**src/rtl/ternary_serial_comparator.sv**
```systemverilog
// Word-level magnitude sequencer: folds per-trit eq/gt/lt flags (MS trit first) into the
// relation of two N_TRITS-digit ternary words, with start, trit and result handshakes.
module ternary_serial_comparator #(
   parameter int unsigned N_TRITS = 6,
   parameter int unsigned IDX_W   = $clog2(N_TRITS + 1)
) (
   input  logic             clk,
   input  logic             rst_n,
   input  logic             start,
   input  logic [1:0]       cmp_eq,
   input  logic [1:0]       cmp_gt,
   input  logic [1:0]       cmp_lt,
   input  logic             in_valid,
   output logic             in_ready,
   output logic [IDX_W-1:0] trit_idx,
   output logic             busy,
   output logic             res_valid,
   input  logic             res_ready,
   output logic [1:0]       res_eq,
   output logic [1:0]       res_gt,
   output logic [1:0]       res_lt,
   output logic             err
);

   localparam logic [1:0]       FlagT   = 2'b10;
   localparam logic [1:0]       FlagF   = 2'b00;
   localparam logic [IDX_W-1:0] LastIdx = IDX_W'(N_TRITS - 1);

   typedef enum logic [1:0] {StIdle, StRun, StDone} state_e;
   typedef enum logic [1:0] {RelEq, RelGt, RelLt} rel_e;

   state_e state;
   rel_e   rel, rel_n;
   logic   decided, decided_n, err_n, legal;

   // Outcome of accepting the current flag set; once decided, later trits are only counted.
   always_comb begin
      legal     = (cmp_eq == FlagT && cmp_gt == FlagF && cmp_lt == FlagF) ||
                  (cmp_eq == FlagF && cmp_gt == FlagT && cmp_lt == FlagF) ||
                  (cmp_eq == FlagF && cmp_gt == FlagF && cmp_lt == FlagT);
      rel_n     = rel;
      decided_n = decided;
      err_n     = err;
      if (!legal) begin
         err_n = 1'b1;
      end else if (!decided) begin
         if (cmp_gt == FlagT) begin
            rel_n     = RelGt;
            decided_n = 1'b1;
         end else if (cmp_lt == FlagT) begin
            rel_n     = RelLt;
            decided_n = 1'b1;
         end
      end
   end

   always_ff @(posedge clk) begin
      if (!rst_n) begin
         state     <= StIdle;
         rel       <= RelEq;
         decided   <= 1'b0;
         in_ready  <= 1'b0;
         busy      <= 1'b0;
         res_valid <= 1'b0;
         trit_idx  <= '0;
         res_eq    <= FlagF;
         res_gt    <= FlagF;
         res_lt    <= FlagF;
         err       <= 1'b0;
      end else begin
         case (state)
            StIdle: begin
               if (start) begin
                  state    <= StRun;
                  in_ready <= 1'b1;
                  busy     <= 1'b1;
                  trit_idx <= '0;
                  decided  <= 1'b0;
                  rel      <= RelEq;
                  err      <= 1'b0;
                  res_eq   <= FlagF;
                  res_gt   <= FlagF;
                  res_lt   <= FlagF;
               end
            end
            StRun: begin
               if (in_valid) begin
                  rel      <= rel_n;
                  decided  <= decided_n;
                  err      <= err_n;
                  trit_idx <= trit_idx + IDX_W'(1);
                  if (trit_idx == LastIdx) begin
                     state     <= StDone;
                     in_ready  <= 1'b0;
                     res_valid <= 1'b1;
                     res_eq    <= (!err_n && rel_n == RelEq) ? FlagT : FlagF;
                     res_gt    <= (!err_n && rel_n == RelGt) ? FlagT : FlagF;
                     res_lt    <= (!err_n && rel_n == RelLt) ? FlagT : FlagF;
                  end
               end
            end
            StDone: begin
               // res_* and err stay as the last word's outcome until the next start.
               if (res_ready) begin
                  state     <= StIdle;
                  res_valid <= 1'b0;
                  busy      <= 1'b0;
                  trit_idx  <= '0;
               end
            end
            default: state <= StIdle;
         endcase
      end
   end

endmodule

```
**config.mk**
```make
export PLATFORM = ihp-sg13g2
export DESIGN_NAME = ternary_serial_comparator
export DESIGN_NICKNAME = d
export VERILOG_FILES = /design/src/rtl/ternary_serial_comparator.sv
export SDC_FILE = /design/constraint.sdc
export NUM_CORES = 1
export LEC_CHECK = 0
export BUFFER_PORTS_ARGS = -buffer_cell sg13g2_buf_2
export CAP_MARGIN = 0
export CORE_UTILIZATION = 35
export DETAILED_ROUTE_END_ITERATION = 16
export SETUP_SLACK_MARGIN = 0.4
export SLEW_MARGIN = 30
export SYNTH_ARGS = -nofsm -noshare
export SYNTH_HDL_FRONTEND = slang
export SYNTH_SLANG_ARGS = --single-unit
```
**constraint.sdc**
```tcl
create_clock -name clk -period 1.18 [get_ports clk]
set_input_delay 0.177 -clock clk [delete_from_list [all_inputs] [get_ports clk]]
set_output_delay 0.177 -clock clk [all_outputs]
set_load 0.02 [all_outputs]
```
Yosys cells after proc, flatten, opt, wreduce, memory -nomap -nowiden
Index checks and enable logic that the tools add are counted.

Bits of input ports: 11. Output and inout bits: 13. Logic and storage cells: 100. Bits in registers: 18.

Mux-type cells: 47. Add/sub/neg operators: 1. Equal/unequal tests: 13. Reductions and logical operators: 28.

Operators by type and width (count): 2-bit two-way mux (19); 4-bit AND reduction (5); 2-bit one-hot mux with 2 select lines (4); 1-bit two-way mux (14); 2-bit equality test (second input constant) (5); 2-bit logical NOT (5); 2-bit != test (second input constant) (5); 1-bit one-hot mux with 2 select lines (5); 1-bit logical AND (9); 3-bit two-way mux (3); 3-bit one-hot mux with 3 select lines (1); 2-bit one-hot mux with 3 select lines (1); 3-bit AND reduction (2); 2-bit nonzero test (3); 2-bit by 1-bit equality test with 1-bit output (second input constant) (2); 3-bit by 1-bit adder with 3-bit output (second input constant) (1); 3-bit equality test (second input constant) (1); 3-bit nonzero test (1); 1-bit logical OR (2); 1-bit logical NOT (1).

Logic depth before layout (Yosys ltp)
Gate-level depths: netlist of the first run.

Depth in word-level cells: 12. Gate-level depth with buffers: 5. Gate-level depth less buffers: 4.

Worst setup path before layout of the first run
OpenSTA, ideal clock, no wires.

Kind: register to register. From: reg trit_idx[0]. To: reg res_lt[1]. Library setup time: 0.129 ns. Buffers on the path: 0. Required time: 1.051 ns. Setup slack: 0.259 ns. Period minus slack after synthesis: 0.921 ns. Data arrival time: 0.792 ns. Stages on the path, launching flop included: 5. Path through: dfrbpq_1 > nand2b_1 > nor4_2 > nand4_1 > o21ai_1.

Word-level cells in the longest chain between the ends: 3.

RTL lines: start: declaration (RTL line 15) `output logic [IDX_W-1:0] trit_idx,`; start signal: assignment (RTL line 91) `trit_idx <= trit_idx + IDX_W'(1);`; 3-bit equality test (RTL line 92) `if (trit_idx == LastIdx) begin`; 2-bit != test (no line); 4-bit AND reduction (no line); end signal: assignment (RTL line 68) `res_lt <= FlagF;`; end signal: assignment (RTL line 83) `res_lt <= FlagF;`; end signal: assignment (RTL line 98) `res_lt <= (!err_n && rel_n == RelLt) ? FlagT : FlagF;`; end: declaration (RTL line 21) `output logic [1:0] res_lt,`.

Every way passes these cells. A chain may end at the register's enable or synchronous reset.

Worst setup path in the final report of the first run
From: reg trit_idx[1]. To: reg res_gt[1].

Word-level cells in the longest chain between the ends: 3.

RTL lines: 3-bit equality test (RTL line 92); 2-bit != test (no line); 4-bit AND reduction (no line); end signal: assignment (RTL line 67) `res_gt <= FlagF;`; end signal: assignment (RTL line 82) `res_gt <= FlagF;`; end signal: assignment (RTL line 97) `res_gt <= (!err_n && rel_n == RelGt) ? FlagT : FlagF;`; end: declaration (RTL line 20) `output logic [1:0] res_gt,`.

Every way passes these cells.

==> out/results.txt, run 1 <==
Hold Crit Class: in2reg
Place WS: 155 ps
Die H: 105 microns
Initial antenna violation count: 0
CP Launch Point: trit_idx[1]
Non-filler instance count after layout: 186
R2r endpoint: res_gt[1]
Remaining DRCs: 0
Final core occ: 51.3%
Final antenna-violating net count: 0
Tot GR Track Use: 5.04%
First-pass GRT wire length: 6030 microns
Largest net degree at the start of global routing: 9
Drt wl/cell: 21.6 microns
Main synth FF type: dfrbpq_1
Area added between synthesis and finish: 40.4%
Worst reg2reg path depth: 5
IO Count: 24
Ys Warns: 1
# rows: 18
Initial Util: 36.6%
Overflow after GRT: 0
Final RePlAce weighted congestion: 0.473
Post-Syn Area per Cell: 14.5 sq um
Final worst slack: 192 ps
DR iter-0 viols: 70
Antenna diode count: 0
Core Box Area: 4740 sq um
Cell Area, Placed: 2000 sq um
Arrival @ worst endpoint: 1060 ps
Most frequent cells in the layout: 23 x buf_2, 22 x buf_1, 15 x tiehi
#FFs+latches synth: 15
Max-cap violations: 0
1st-pass router iterations: 4
VDD IR-drop max: 9.19 mV
Status: finished clean
Final HPWL DP: 2790 microns
Final Cycle Share: 83.7%
Peak Freq: 1010 MHz
Worst skew pair latency: 190 ps
TAP cells: 0
Top cells by area, synth: dfrbpq_1 42%, a21oi_1 5.2%, nand2b_1 4.2%
Synth Instances: 119
Setup tns final: 0 ps
CP max FO: 4
PwrDens: 481 nW/um^2
Die Area: 11100 sq um
Max-fanout violation count: 0
Crit path kind: reg2reg
Post-route cell area: 2430 sq um
Worst hold slack: 198 ps
Share of cells above drive strength 1: 28.0%
Via/cell ratio: 5.41
Actual slew at the worst max-slew pin: 231 ps
Hold path start: rst_n
Most common cell after layout, fill and taps aside: buf_2
Worst-path clk slew: 40 ps
Setup violators final: 0
Clock Tree Buf Depth: 2
Vias in the first global route: 963
Post-synth top area cell: dfrbpq_1
Final hold vios: 0
Yosys top cell area share: 42.5%
Min Tclk post-route: 988 ps
CTS tree: done
Synth cell types: 30
RR Startpoint: trit_idx[1]
Synth Cell Area: 1730 sq um
Placed cell count: 152
Pleak: 156 nW
DR vias: 1007
Crit end category: flop
Slew Limit Fails: 0
RSZ-0062 raised after global routing: yes
Root buf cell: buf_4
Crit path to: res_gt[1]
Routed Wire Length: 4020 microns
Setup Skew: 8.32 ps
Rel. slew slack: 90.8%
Clk sink count: 15
IO Port Bufs: 20
Sequential area share after synthesis: 42.5%
Total clock buffers created by CTS: 5
FF-to-FF setup slack: 190 ps
Final nets: 196
CP Launch Type: flop
CTS H-Tree Depth: 2
Layout fillers: 286
Die width: 105 microns
WP data required: 1250 ps
Total power: 1.17 mW
==> routing by layer <==
layer	wire length [microns]	track usage [%]	up-vias
Metal5	0	0	-
Metal4	275	0.356	0
Metal3	1600	7.38	38
Metal2	2150	13.2	436
Metal1	-	-	533
==> critical path, cell delays in order (launching register included) <==
cell      delay, ps
dfrbpq_2        200
nand3b_1        140
a221oi_1        220
buf_2           150
nor3_1           40
a21o_1          120
==> sequential cells by signal, indices dropped and copies added, names as in the netlist <==
signal	count
busy	1
decided	1
err	1
in_ready	1
rel	2
res_eq	1
res_gt	1
res_lt	1
res_valid	1
state	2
trit_idx	3
==> synthesized netlist by cell type (4+ instances only) <==
| cell type | n |
|---|---|
| o21ai_1 | 6 |
| nand3_1 | 4 |
| inv_1 | 11 |
| a21oi_1 | 10 |
| nand2b_1 | 8 |
| nor2_1 | 10 |
| nor3_1 | 6 |
| nand2_1 | 9 |
| dfrbpq_1 | 15 |
| nand3b_1 | 5 |
==> repair_timing <==
action                     4_1_cts  5_1_grt
setup endpoints to repair       13       17
setup buffers                   23        3
hold buffers                     0        0
resized for setup                5       17
pin swaps                       12        7
==> how the worst min path moves through the flow <==
stage | slack (ps) | depth (start not counted) | endpoint
floorplan | 280 | 2 | rel[0]
global placement | 290 | 2 | in_ready
detailed placement | 300 | 2 | res_lt[1]
CTS | 200 | 3 | state[1]
global route | 190 | 3 | decided
finish | 200 | 3 | decided
==> cells by family after synthesis <==
family	Yosys count	synth area share, %
simple gates	57	31.7
compound gates	24	14.5
buf+inv	17	6.60
flops	15	42.5
mux	3	3.14
other cells	2	0.839
xor+xnor	1	0.839
==> layout make-up <==
type / instances / area [sq um] / area share [%]
multi-input cells: 85 / 913 / 37.6
flip-flops and latches: 15 / 748 / 30.8
repair buffers: 49 / 486 / 20.0
tie cells: 18 / 131 / 5.38
clock buffers: 7 / 87.1 / 3.58
inverters: 11 / 59.9 / 2.46
clock inverters: 1 / 5.44 / 0.224
==> where the power goes <==
| part | total (mW) | switching (mW) | internal (mW) |
|---|---|---|---|
| Clock | 0.312 | 0.135 | 0.177 |
| Combinational | 0.143 | 0.0775 | 0.0654 |
| Sequential | 0.713 | 0.00791 | 0.705 |
| Total | 1.17 | 0.221 | 0.948 |
Note: power is estimated with default switching activity, not from simulation.
==> inputs of run 2 (changes only) <==
--- a/config.mk
+++ b/config.mk
@@ -5,6 +5,7 @@
 export SDC_FILE = /design/constraint.sdc
 export NUM_CORES = 1
 export LEC_CHECK = 0
+export ABC_AREA = 1
 export BUFFER_PORTS_ARGS = -buffer_cell sg13g2_buf_2
 export CAP_MARGIN = 0
 export CORE_UTILIZATION = 35
==> constraint.sdc (replaced) <==
create_clock -name clk -period 0.92 [get_ports clk]
set_input_delay 0.138 -clock clk [delete_from_list [all_inputs] [get_ports clk]]
set_output_delay 0.138 -clock clk [all_outputs]
set_load 0.02 [all_outputs]
==> run 2 against run 1 <==
The run now ends with negative setup slack unresolved. Wire length decreased by 0.82%. Critical path depth increased by 6. Cell area increased by 14%. Utilization increased by 13 points. Synthesized cell count increased by 1.7%. Power increased by 34%. Sequential power increased by 30%. Setup slack got worse by 340 ps. Area after synthesis decreased by 8.9%. Die area decreased by 6.0%. Critical path type unchanged. Critical endpoint is now res_lt[1].
==> out/results.txt, run 2 <==
Status: complete, but fails checks
Violated checks: negative setup slack
CP max FO: 3 (-1)
Setup violators final: 10 (+10)
Worst skew pair latency: 190 ps (about the same)
PwrDens: 564 nW/um^2 (+17%)
Layout fillers: 237 (-17%)
Remaining DRCs: 0 (unchanged)
Final nets: 231 (+18%)
CP Launch Point: state[0]
Place WS: -211 ps (-367 ps)
P_int: 1.22 mW (+29%)
RR Startpoint: state[0]
Antenna diode count: 0 (unchanged)
R2r endpoint: res_lt[1]
Synth Cell Area: 1580 sq um (-8.9%)
Slew Limit Fails: 0 (unchanged)
Register area: 755 sq um (+0.97%)
Largest net degree at the start of global routing: 7 (-2)
Peak Freq: 934 MHz (-7.8%)
Via/cell ratio: 4.81 (-11%)
IO Port Bufs: 20 (unchanged)
Most common library cells after synthesis: 23 x nand2_1, 17 x inv_1, 17 x nor2_1, 15 x dfrbpq_1, 12 x a21oi_1
Share of cells above drive strength 1: 45.7% (+18 points)
Total power: 1.57 mW (+34%)
CP max-delay cell: dfrbpq_2
1st-pass router iterations: 4 (unchanged)
Sequential area share after synthesis: 46.6% (+4.2 points)
VDD IR-drop max: 8.64 mV (-6.0%)
DR iter-0 viols: 67 (-4.3%)
Worst hold slack: 141 ps (-56.6 ps)
Tot GR Track Use: 5.51% (+0.47 points)
Hold Crit Class: in2reg
Crit path to: res_lt[1]
RSZ-0062 raised after global routing: yes
Die Area: 10400 sq um (-6.0%)
Setup Skew: 11.0 ps (+2.68 ps)
Routed Wire Length: 3990 microns (-0.82%)
Final hold vios: 0 (unchanged)
Crit path kind: reg2reg
Arrival @ worst endpoint: 1130 ps (+70 ps)
Synth cell types: 20 (-33%)
Multi-input logic area: 858 sq um (-6.0%)
First-pass GRT wire length: 6260 microns (+3.8%)
Post-synth top area cell: dfrbpq_1
Core Box Area: 4290 sq um (-9.5%)
Final HPWL DP: 2660 microns (-4.8%)
Root buf cell: buf_2
Overflow after GRT: 0 (unchanged)
Rel. slew slack: 93.8% (+3.1 points)
Clk sink count: 15 (unchanged)
Synth Instances: 121 (+1.7%)
Total clock buffers created by CTS: 5 (unchanged)
Switch share: 21.8% (+3.0 points)
Drt wl/cell: 18.0 microns (-17%)
Area added between synthesis and finish: 76.2%
Post-Syn Area per Cell: 13.0 sq um (-10%)
# rows: 17 (-1)
Initial Util: 36.8% (+0.22 points)
CP Launch Type: flop
Most frequent cells in the layout: 43 x buf_1, 31 x buf_2, 15 x nand2_2, 15 x tiehi, 13 x buf_8
Final RePlAce weighted congestion: 0.487 (+2.9%)
DR vias: 1064 (+5.7%)
#FFs+latches synth: 15 (unchanged)
Gate power share: 21.4% (+9.2 points)
Max-fanout violation count: 0 (unchanged)
Final worst slack: -151 ps (-343 ps)
Yosys top cell area share: 46.6% (+4.2 points)
Top Registers: trit_idx (3), rel (2), state (2)
FF-to-FF setup slack: -150 ps (-340 ps)
Sequential power share: 59.4% (-1.7 points)
Worst-path clk slew: 60 ps (+20 ps)
Final antenna-violating net count: 0 (unchanged)
Final core occ: 64.8% (+13 points)
Cell with the most instances after synthesis: nand2_1
P_sw: 0.342 mW (+55%)
WP data required: 980 ps (-270 ps)
Most common cell after layout, fill and taps aside: buf_1
Clock power share: 19.2% (-7.5 points)
Pleak: 114 nW (-27%)
CTS tree: done
Min Tclk post-route: 1070 ps (+83.4 ps)
Actual slew at the worst max-slew pin: 154 ps (-76.8 ps)
Crit end category: flop
IO Count: 24 (unchanged)
Max-cap violations: 0 (unchanged)
Initial antenna violation count: 0 (unchanged)
Die width: 102 microns (-3.0%)
Hold-fix buffers at CTS: 0 (unchanged)
Vias in the first global route: 1011 (+5.0%)
Final Cycle Share: 116% (+33 points)
Main synth FF type: dfrbpq_1
Max reg flops: 3 (unchanged)
Slowest stage delay, CP: 220 ps (about the same)
Top cell by count, worst path: buf_1
CTS H-Tree Depth: 2 (unchanged)
TAP cells: 0 (unchanged)
Largest reg by FF count: trit_idx
Clock Tree Buf Depth: 2 (unchanged)
Top cells by area, synth: dfrbpq_1 47%, nand2_1 11%, nor2_1 7.8%
Ys Warns: 1 (unchanged)
Worst reg2reg path depth: 11 (+6)
Die H: 102 microns (-3.0%)
Crit-path cells: inv_4 > nor2_2 > buf_1 > inv_2 > buf_1 > buf_1 > buf_1 > buf_2 > nor2_2 > nand2_2 > a21oi_2
run 2: changes by cell type after synthesis, sizes merged, moves of 4 or more:
| cell | delta |
|---|---|
| inv | +7 |
| nand2 | +15 |
| nand2b | -5 |
| nand3b | -4 |
| nor2 | +7 |
run 2: worst min path at each step:
stage / slack [ps] / start / depth (start not counted) / end
3_5_place_dp: 280 / res_valid / 2 / res_valid
3_3_place_gp: 290 / res_valid / 2 / res_valid
4_1_cts: 130 / rst_n / 3 / res_valid
2_1_floorplan: 220 / rst_n / 2 / res_valid
5_1_grt: 130 / rst_n / 3 / res_valid
6_report: 140 / rst_n / 3 / res_valid
run 2: kinds of logic after synthesis:
| logic type | Yosys count | share of synthesized area [%] |
|---|---|---|
| AND/OR/NAND/NOR | 63 | 32.7 |
| buffers and inverters | 22 | 8.40 |
| AO/OA/AOI/OAI | 18 | 10.5 |
| flip-flops | 15 | 46.6 |
| other | 2 | 0.921 |
| XOR/XNOR | 1 | 0.921 |
run 2: through the flow:
stage	setup TNS (ps)	instance area (sq um)	cells
after floorplan	-230	1740	137
after global placement	-413	2120	184
after detailed placement	-860	2120	184
after CTS	-446	2530	211
after global routing	-1970	2780	221
final	-1090	2780	221
run 2: cell type report:
cell class,instances,area share [%]
tie,18,4.70
clock inverter,1,0.196
clock buffer,7,2.16
sequential,15,27.2
inverter,18,4.64
multi-input combinational,82,30.9
timing repair buffer,80,30.2
run 2: power groups by stage:
stage | Combinational, mW | Sequential (mW) | Clock, mW
6_report | 0.335 | 0.930 | 0.300
5_1_grt | 0.367 | 0.930 | 0.343
4_1_cts | 0.278 | 0.928 | 0.307
3_5_place_dp | 0.198 | 0.936 | 0
3_3_place_gp | 0.193 | 0.936 | 0
2_1_floorplan | 0.105 | 0.945 | 0
run 2: per-layer routing:
layer   part of all wire (%)  wire length, microns  vias to the layer above  track usage [%]
Metal1                     -                     -                      572                -
Metal2                    60                  2380                      463             15.4
Metal3                    36                  1420                       29             7.50
Metal4                   4.5                   179                        0            0.281
Metal5                     0                     0                        -                0
run 2: what timing repair did:
item / in CTS / in global routing
endpoints found under the setup margin: 25 / 25
hold endpoints to repair: 0 / 0
cloned: 0 / 0
setup buffers: 19 / 10
pin swaps: 7 / 8
gates resized for setup: 33 / 37
run 2: critical path, delay by kind of cell, from the launching register on:
| kind | cells | cell delay [ps] |
|---|---|---|
| and+or+nand+nor | 3 | 230 |
| buffers and inverters | 7 | 420 |
| AOI/OAI and AO/OA | 1 | 50 |
| DFF | 1 | 220 |
==> inputs of run 3 (changes only) <==
--- a/config.mk
+++ b/config.mk
@@ -10,6 +10,7 @@
 export CAP_MARGIN = 0
 export CORE_UTILIZATION = 35
 export DETAILED_ROUTE_END_ITERATION = 16
+export GPL_TIMING_DRIVEN = 0
 export SETUP_SLACK_MARGIN = 0.4
 export SLEW_MARGIN = 30
 export SYNTH_ARGS = -nofsm -noshare
==> constraint.sdc (replaced) <==
create_clock -name clk -period 0.92 [get_ports clk]
set_input_delay 0.138 -clock clk [delete_from_list [all_inputs] [get_ports clk]]
set_output_delay 0.138 -clock clk [all_outputs]
set_load 0.05 [all_outputs]
==> run 3 against run 2 <==
The run still ends with negative setup slack unresolved. Non-clock buffer count fell by 17. Global-route usage down 0.25 points. First-iteration DRC count rose by 42%. Power shrank 0.72%. Wire length down 6.6%. Clock skew up 1.8 ps. Sequential share of layout area is 1.5 points higher. Combinational power about the same. Via count shrank 8.5%. Utilization shrank 3.3 points. Clock power shrank 3%. Cell area down 5.2%. Largest cell class unchanged. Largest power group unchanged.
==> out/results.txt, run 3 (same netlist as run 2, synthesis figures left out) <==
Largest reg by FF count: trit_idx
Final antenna-violating net count: 0 (unchanged)
Largest net degree at the start of global routing: 9 (+2)
VDD IR-drop max: 5.93 mV (-31%)
Clock Tree Buf Depth: 2 (unchanged)
Rel. slew slack: 90.9% (-2.9 points)
PwrDens: 590 nW/um^2 (+4.7%)
Crit path to: res_gt[1]
IO Count: 24 (unchanged)
Status: complete, but fails checks
Vias in the first global route: 987 (-2.4%)
Non-filler instance count after layout: 204 (-7.7%)
Final hold vios: 0 (unchanged)
TAP cells: 0 (unchanged)
Hold-fix buffers at CTS: 0 (unchanged)
CTS H-Tree Depth: 2 (unchanged)
Arrival @ worst endpoint: 1160 ps (+30 ps)
RSZ-0062 raised after global routing: yes
RR Startpoint: trit_idx[0]
Routed Wire Length: 3720 microns (-6.6%)
Overflow after GRT: 0 (unchanged)
# rows: 17 (unchanged)
WP data required: 980 ps (about the same)
Initial Util: 36.8% (unchanged)
R2r endpoint: res_gt[1]
Share of cells above drive strength 1: 45.6% (-0.11 points)
Via/cell ratio: 4.77 (-0.83%)
Crit path kind: reg2reg
Violated checks: negative setup slack
Remaining DRCs: 0 (unchanged)
DR iter-0 viols: 95 (+42%)
Final Cycle Share: 120% (+3.4 points)
Clk sink count: 15 (unchanged)
Die width: 102 microns (unchanged)
Final worst slack: -183 ps (-31.7 ps)
Drt wl/cell: 18.2 microns (+1.1%)
Placed cell count: 158 (-14%)
Total power: 1.55 mW (-0.72%)
Worst-path clk slew: 60 ps (about the same)
Slew Limit Fails: 0 (unchanged)
FF-to-FF setup slack: -180 ps (-30 ps)
CP Launch Point: trit_idx[0]
CP max FO: 3 (unchanged)
Die H: 102 microns (unchanged)
Max-fanout violation count: 0 (unchanged)
Top Registers: trit_idx (3), rel (2), state (2)
Root buf cell: buf_2
Crit end category: flop
Pleak: 122 nW (+6.8%)
Antenna diode count: 0 (unchanged)
Setup Skew: 12.8 ps (+1.78 ps)
Final nets: 214 (-7.4%)
Actual slew at the worst max-slew pin: 228 ps (+73.6 ps)
Area added between synthesis and finish: 67.1%
Cell Area, Placed: 1960 sq um (-7.8%)
Min Tclk post-route: 1100 ps (+31.7 ps)
Hold Crit Class: in2reg
Core Box Area: 4290 sq um (unchanged)
Peak Freq: 907 MHz (-2.9%)
Worst hold slack: 134 ps (-7.65 ps)
Final HPWL DP: 2400 microns (-9.6%)
Worst reg2reg path depth: 10 (-1)
Setup tns final: -1230 ps (-132 ps)
Max-cap violations: 0 (unchanged)
Initial antenna violation count: 0 (unchanged)
First-pass GRT wire length: 5970 microns (-4.6%)
Place WS: -270 ps (-58.9 ps)
1st-pass router iterations: 4 (unchanged)
Most frequent cells in the layout: 31 x buf_1, 26 x buf_2, 15 x tiehi
Total clock buffers created by CTS: 5 (unchanged)
DR vias: 974 (-8.5%)
Tot GR Track Use: 5.26% (-0.25 points)
Most common cell after layout, fill and taps aside: buf_1
Die Area: 10400 sq um (unchanged)
Final RePlAce weighted congestion: 0.509 (+4.6%)
Max reg flops: 3 (unchanged)
Setup violators final: 11 (+1)
CP Launch Type: flop
Post-route cell area: 2630 sq um (-5.2%)
CTS tree: done
Final core occ: 61.4% (-3.3 points)
Worst skew pair latency: 190 ps (about the same)
IO Port Bufs: 20 (unchanged)
-- run 3: cell count changes in the layout (fill, tap and decap cells not counted), moves of 2 or more --
cell     previous run  this run
buf_1              43        31
inv_4               2         4
a21oi_1             2         6
a21oi_2            10         6
buf_2              31        26
-- run 3: final cells by class --
| class | instances | area (sq um) |
|---|---|---|
| tie cells | 18 | 131 |
| plain buffers | 4 | 29.0 |
| flip-flops and latches | 15 | 757 |
| inverters | 18 | 138 |
| clock inverters | 1 | 5.44 |
| fillers | 237 | 1650 |
| repair buffers | 59 | 679 |
| clock buffers | 7 | 59.9 |
| multi-input cells | 82 | 836 |
-- run 3: critical path, cell delays in order (launching register included) --
cell	delay, ps
dfrbpq_2	210
inv_4	30
nor2_2	70
inv_2	40
o21ai_1	140
nand2_2	90
nand2b_2	120
buf_2	80
a21oi_2	60
nand2_2	60
a21oi_2	60
-- run 3: power by group --
| part | switching (mW) | internal (mW) |
|---|---|---|
| Combinational | 0.179 | 0.153 |
| Sequential | 0.0138 | 0.917 |
| Clock | 0.157 | 0.135 |
-- run 3: how the worst min path moves through the flow --
stage                            to       from  slack (ps)  cells past startpoint
after floorplan           res_valid      rst_n         220                      2
after global routing      res_valid      rst_n         120                      3
final                        rel[1]      rst_n         130                      3
after global placement    res_valid  res_valid         290                      2
after detailed placement   in_ready   in_ready         290                      2
after CTS                    rel[1]      rst_n         130                      3
-- run 3: per-layer routing --
layer | track usage [%] | vias up | wire [microns]
Metal4 | 0 | 0 | 76
Metal1 | - | 540 | -
Metal5 | 0 | - | 0
Metal3 | 7.40 | 12 | 1380
Metal2 | 14.7 | 422 | 2270
-- run 3: what timing repair did --
item / CTS / global route
setup endpoints to repair: 25 / 25
resized for setup: 43 / 24
setup buffers: 28 / 10
pin swaps: 8 / 10
